===== src/rtl/message_scroller_if.sv =====
// Control, message-write and display-window signals of the message scroller.
// Latency: none; this is only a bundle of wires.
// Backpressure: none; every signal is a level or a single-cycle strobe.
interface message_scroller_if;
  logic       run;
  logic       dir;
  logic       step;
  logic       wr_en;
  logic [3:0] wr_addr;
  logic [3:0] wr_data;
  logic [3:0] char3;
  logic [3:0] char2;
  logic [3:0] char1;
  logic [3:0] char0;
  logic       adv;

  // Controller side: drives the controls and the writes, and watches the window.
  modport master (
    output run, dir, step, wr_en, wr_addr, wr_data,
    input  char3, char2, char1, char0, adv
  );

  // Scroller side.
  modport slave (
    input  run, dir, step, wr_en, wr_addr, wr_data,
    output char3, char2, char1, char0, adv
  );
endinterface


===== src/rtl/message_scroller.sv =====
// Scrolls a 4-character window over a 16-entry message store. The optional manual step is enabled by MESSAGE_SCROLLER_MANUAL_STEP_EN.
// Latency: a pointer or message change at edge N shows on char3..char0 after edge N+1; adv is high in that same cycle.
// Backpressure: none; writes land every cycle, and advances come from the period counter or from a rising edge on step.
module message_scroller #(
  parameter int unsigned SCROLL_PERIOD = 25000000
) (
  input logic           clk,
  input logic           reset,
  message_scroller_if.slave bus
);

  // A counter wide enough to hold SCROLL_PERIOD-1 (SCROLL_PERIOD is at least 2).
  localparam int unsigned      CNT_W    = $clog2(SCROLL_PERIOD);
  localparam logic [CNT_W-1:0] CNT_LAST = CNT_W'(SCROLL_PERIOD - 1);

  logic [3:0]       msg [16];
  logic [3:0]       ptr;
  logic [CNT_W-1:0] cnt;
  logic             adv_pend;   // pointer moved on the previous edge
  logic             terminal;   // the period counter wraps on this edge
  logic             manual_adv; // a rising edge on step is seen on this edge
  logic             advance;

`ifdef MESSAGE_SCROLLER_MANUAL_STEP_EN
  logic step_q;

  // Remember the previous step level so that holding step high gives only one advance.
  always_ff @(posedge clk or negedge reset) begin
    if (!reset) begin
      step_q <= 1'b0;
    end else begin
      step_q <= bus.step;
    end
  end

  assign manual_adv = bus.step & ~step_q;
`else
  // step is ignored in this build; the port stays for pin compatibility.
  logic step_unused;
  assign step_unused = bus.step;
  assign manual_adv  = 1'b0;
`endif

  // A terminal count and a manual step on the same edge merge into one advance.
  always_comb begin
    terminal = 1'b0;
    advance  = 1'b0;
    terminal = bus.run && (cnt == CNT_LAST);
    advance  = terminal || manual_adv;
  end

  // Period counter: it counts only while run is set, and a manual step starts a new period.
  always_ff @(posedge clk or negedge reset) begin
    if (!reset) begin
      cnt <= '0;
    end else if (advance) begin
      cnt <= '0;
    end else if (bus.run) begin
      cnt <= cnt + 1'b1;
    end
  end

  // Pointer: dir is sampled only on an advance edge. 4-bit arithmetic wraps modulo 16.
  always_ff @(posedge clk or negedge reset) begin
    if (!reset) begin
      ptr      <= 4'd0;
      adv_pend <= 1'b0;
    end else begin
      adv_pend <= advance;
      if (advance) begin
        ptr <= bus.dir ? (ptr - 4'd1) : (ptr + 4'd1);
      end
    end
  end

  // Message store: it resets to the identity pattern, and a write lands on the strobe edge.
  always_ff @(posedge clk or negedge reset) begin
    if (!reset) begin
      for (int i = 0; i < 16; i++) begin
        msg[i] <= 4'(i);
      end
    end else if (bus.wr_en) begin
      msg[bus.wr_addr] <= bus.wr_data;
    end
  end

  // Registered window: it follows the pointer and the store one edge later, and adv marks the first cycle of a new window.
  always_ff @(posedge clk or negedge reset) begin
    if (!reset) begin
      bus.char3 <= 4'd0;
      bus.char2 <= 4'd1;
      bus.char1 <= 4'd2;
      bus.char0 <= 4'd3;
      bus.adv   <= 1'b0;
    end else begin
      bus.char3 <= msg[ptr];
      bus.char2 <= msg[ptr + 4'd1];
      bus.char1 <= msg[ptr + 4'd2];
      bus.char0 <= msg[ptr + 4'd3];
      bus.adv   <= adv_pend;
    end
  end

endmodule

===== src/flat_wrapper.sv =====
// flat-port wrapper written by rule: the top's interface ports become plain ports
module message_scroller_flat 
#(
  parameter int unsigned SCROLL_PERIOD = 25000000
)
  (clk, reset, bus_run, bus_dir, bus_step, bus_wr_en, bus_wr_addr, bus_wr_data, bus_char3, bus_char2, bus_char1, bus_char0, bus_adv);
  message_scroller_if bus_i ();
  input logic clk;
  input logic reset;
  input wire logic [$bits(bus_i.run)-1:0] bus_run;
  input wire logic [$bits(bus_i.dir)-1:0] bus_dir;
  input wire logic [$bits(bus_i.step)-1:0] bus_step;
  input wire logic [$bits(bus_i.wr_en)-1:0] bus_wr_en;
  input wire logic [$bits(bus_i.wr_addr)-1:0] bus_wr_addr;
  input wire logic [$bits(bus_i.wr_data)-1:0] bus_wr_data;
  output wire logic [$bits(bus_i.char3)-1:0] bus_char3;
  output wire logic [$bits(bus_i.char2)-1:0] bus_char2;
  output wire logic [$bits(bus_i.char1)-1:0] bus_char1;
  output wire logic [$bits(bus_i.char0)-1:0] bus_char0;
  output wire logic [$bits(bus_i.adv)-1:0] bus_adv;
  assign bus_i.run = bus_run;
  assign bus_i.dir = bus_dir;
  assign bus_i.step = bus_step;
  assign bus_i.wr_en = bus_wr_en;
  assign bus_i.wr_addr = bus_wr_addr;
  assign bus_i.wr_data = bus_wr_data;
  assign bus_char3 = bus_i.char3;
  assign bus_char2 = bus_i.char2;
  assign bus_char1 = bus_i.char1;
  assign bus_char0 = bus_i.char0;
  assign bus_adv = bus_i.adv;
  message_scroller #(.SCROLL_PERIOD(SCROLL_PERIOD)) u_core (.clk(clk), .reset(reset), .bus(bus_i));
endmodule

===== config.mk =====
export PLATFORM = ihp-sg13g2
export DESIGN_NAME = message_scroller_flat
export DESIGN_NICKNAME = d
export VERILOG_FILES = /design/src/rtl/message_scroller_if.sv /design/src/rtl/message_scroller.sv /design/src/flat_wrapper.sv
export SDC_FILE = /design/constraint.sdc
export NUM_CORES = 1
export LEC_CHECK = 0
export BUFFER_PORTS_ARGS = -buffer_cell sg13g2_buf_1
export CORE_MARGIN = 20
export CORE_UTILIZATION = 45
export CTS_BUF_LIST = sg13g2_buf_8
export CTS_CLUSTER_SIZE = 4
export DETAILED_ROUTE_END_ITERATION = 10
export SLEW_MARGIN = 20
export SYNTH_ARGS = -nofsm -noshare
export SYNTH_HDL_FRONTEND = slang
export SYNTH_SLANG_ARGS = --single-unit

===== constraint.sdc =====
create_clock -name clk -period 1.74 [get_ports clk]
set_input_delay 0.261 -clock clk [delete_from_list [all_inputs] [get_ports clk]]
set_output_delay 0.261 -clock clk [all_outputs]
set_load 0.05 [all_outputs]

==> results.toml <==
[cells_and_area]
seqCellArea_um2 = 5438
area_growth_pct = 7.002
drive_above_1_share_pct = 5.302
fill_cells = 1560
final_nets = 826
multi_input_area_um2 = 6089
final_cells = 811
antenna_cells = 0

[timing]
tightest_slew_ns = 0.4524
setup_viol = 0
min_period_ns = 1.466
drv_fanout = 1
drv_slew = 0
hold_viol = 0
fin_crit_sh_pct = 84.24
finalSetupTns_ns = 0
rsz0062_at_grt = "false"
holdWs_ns = 0.1931
max_clock_freq_ghz = 0.6822
clock_skew_ns = 0.005812
slew_headroom_pct = 81.96

[status]
status = "finished with violations"
violations = "fanout limit"

[worst_setup_path]
cp-end-kind = "register"
path_class = "reg -> reg"
slowest_stage = "dfrbpq_1"
critPathMaxFanout = 8
slowest_delay_ns = 0.25
cpMostUsedCell = "buf_1"
required_ns = 1.86
cp.arrival_ns = 1.58
start_kind = "register"
crit_chain = "buf_1, nor2b_2, buf_1, nor2_1, or3_1, nand3_1, mux2_1"

[place]
dpl.cell_count = 793
place_congestion = 0.5013
port_buffers = 29
dp_hpwl_um = 19590

[pwr]
cellLeakagePower_nw = 918.3
powerDensity_nw_per_um2 = 511.8
peakVddDrop_v = 0.006612
power_mw = 6.741

[grt]
grt_usage_pct = 8.216
grt_max_degree = 17
gr-total-overflow = 0
antenna_found_initial = 0
grt_pass1_wl_um = 39320
grt_pass1_vias = 5681

[die]
tap_cells = 0
core.rowCount = 43
core-area_um2 = 26840
initial_core_util_pct = 45.86
die_h_um = 205.4
die_w_um = 205.4
die_area_um2 = 42180
io_pins = 31

[clock_network]
cts.repair.resized = 0
htree_levels = 4
hold_buffers = 0
cts_tree = "built"
root_buffer = "buf_8"
postCtsSetupRepairBufs = 0
numCtsBuffers = 17
clock-sinks = 111
clk_pin_slew_worst_paths_ns = 0.03
clk_latency_ns = 0.24
cts_buffer_depth = 2

[synth]
ys_types = 34
synth_warnings = 1
yosys.area.top_type_share_pct = 44.18
syn-num-nets = 735
synth_cells = 721
synthMuxAreaShare_pct = 16.41
yosys-top-cells-area = "dfrbpq_1, mux4_1, o21ai_1"
synth_ff_type = "dfrbpq_1"
syn_area_um2 = 12310
syn_avg_cell_area_um2 = 17.07
synth-seq-area-share_pct = 44.18
synth-compound-area-share_pct = 13.11
synthMostInstantiatedCell = "dfrbpq_1"
yosys.area_share.simple_pct = 16.17
synth_comb_area_leader = "multiplexers"
synth_seq_cells = 111
synth_top_area_cell = "dfrbpq_1"
synth_xor_area_share_pct = 3.774
synth_common_cells = "dfrbpq_1, o21ai_1, nand2_1"

[route]
dr_wl_metal4_um = 1427
wirelength_metal2_um = 12380
ant_nets = 0
top_layer_used = "Metal5"
drc = 0
vias = 5716
drt_wl_total_um = 25350
drt_iter0_drc = 370
wl_metal3_um = 11530
wl_per_cell_um = 31.26
drtPass1Iterations = 5
vias_per_cell = 7.048

[hold_path]
hp-class = "reg -> reg"

[job]
cap_violations = 0
stage by stage:
stage | utilization [%] | setup slack [ns] | instance area [um^2]
floorplan | - | 0.5944 | 12310
global placement | 47.56 | 0.3376 | 12760
detailed placement | 47.56 | 0.3120 | 12760
CTS | 49.07 | 0.2818 | 13170
global route | 49.07 | 0.1688 | 13170
finish | 49.07 | 0.2742 | 13170
cells in the final DEF (no fill, tap or decap), drive strengths merged, types with 4 or more instances in the layout:
cell type,instances
or3,4
xor2,12
nand4,6
nand2b,22
mux4,33
or2,8
xnor2,20
buf,144
nor2b,8
mux2,42
a22oi,24
nor3,8
nor2,57
and2,9
nand2,84
o21ai,87
dfrbpq,111
nand3,18
a221oi,12
a21o,5
a21oi,36
inv,49
per-layer routing:
| metal | vias up | global-route usage, % |
|---|---|---|
| Metal5 | - | 0 |
| Metal4 | 2 | 0.4050 |
| Metal3 | 233 | 13.39 |
| Metal2 | 2664 | 19.84 |
| Metal1 | 2817 | - |
kinds of logic (layout without fill, tap and decap cells):
family,Yosys count,in the layout
AO/OA/AOI/OAI,164,164
AND/OR/NAND/NOR,236,236
flip-flops,111,111
buffers and inverters,103,193
XOR/XNOR,32,32
multiplexers,75,75
flip-flops by register name, indices dropped and copies added, names as in the netlist:
register	count
u_core.msg	64
u_core.cnt	25
u_core.bus.char0	4
u_core.bus.char1	4
u_core.bus.char2	4
u_core.bus.char3	4
u_core.ptr	4
u_core.adv_pend	1
u_core.bus.adv	1
critical path, delay by kind of cell (launching register included):
| kind | cells | cell delay [ns] |
|---|---|---|
| buffers and inverters | 2 | 0.44 |
| and+or+nand+nor | 4 | 0.56 |
| DFF | 1 | 0.25 |
| muxes | 1 | 0.10 |
path summary, 6_finish.rpt:
kind,start,to,slack (ns),cells past startpoint
max reg2reg,u_core.ptr[1]$_DFFE_PN0P_,u_core.bus.char2[1]$_DFF_PN0_,0.27,7
min reg2reg,u_core.adv_pend$_DFF_PN0_,u_core.bus.adv$_DFF_PN0_,0.19,0
min,u_core.adv_pend$_DFF_PN0_,u_core.bus.adv$_DFF_PN0_,0.19,0
max,u_core.ptr[1]$_DFFE_PN0P_,u_core.bus.char2[1]$_DFF_PN0_,0.27,7
max in group asynchronous,reset,u_core.cnt[10]$_DFFE_PN0P_,0.84,3
min in group asynchronous,reset,u_core.msg[53]$_DFFE_PN1P_,0.44,1
where the power goes:
group | internal (mW) | switching, mW
clock network | 0.714 | 0.592
registers | 4.06 | 0.313
logic | 0.495 | 0.563
layout make-up:
cell class / instances / area share [%]
multi-input combinational: 507 / 46.23
clock buffer: 17 / 3.045
sequential: 111 / 41.29
inverter: 48 / 1.998
timing repair buffer: 127 / 7.398
clock inverter: 1 / 0.04133
No activity file was read; power rests on OpenSTA's default activity.
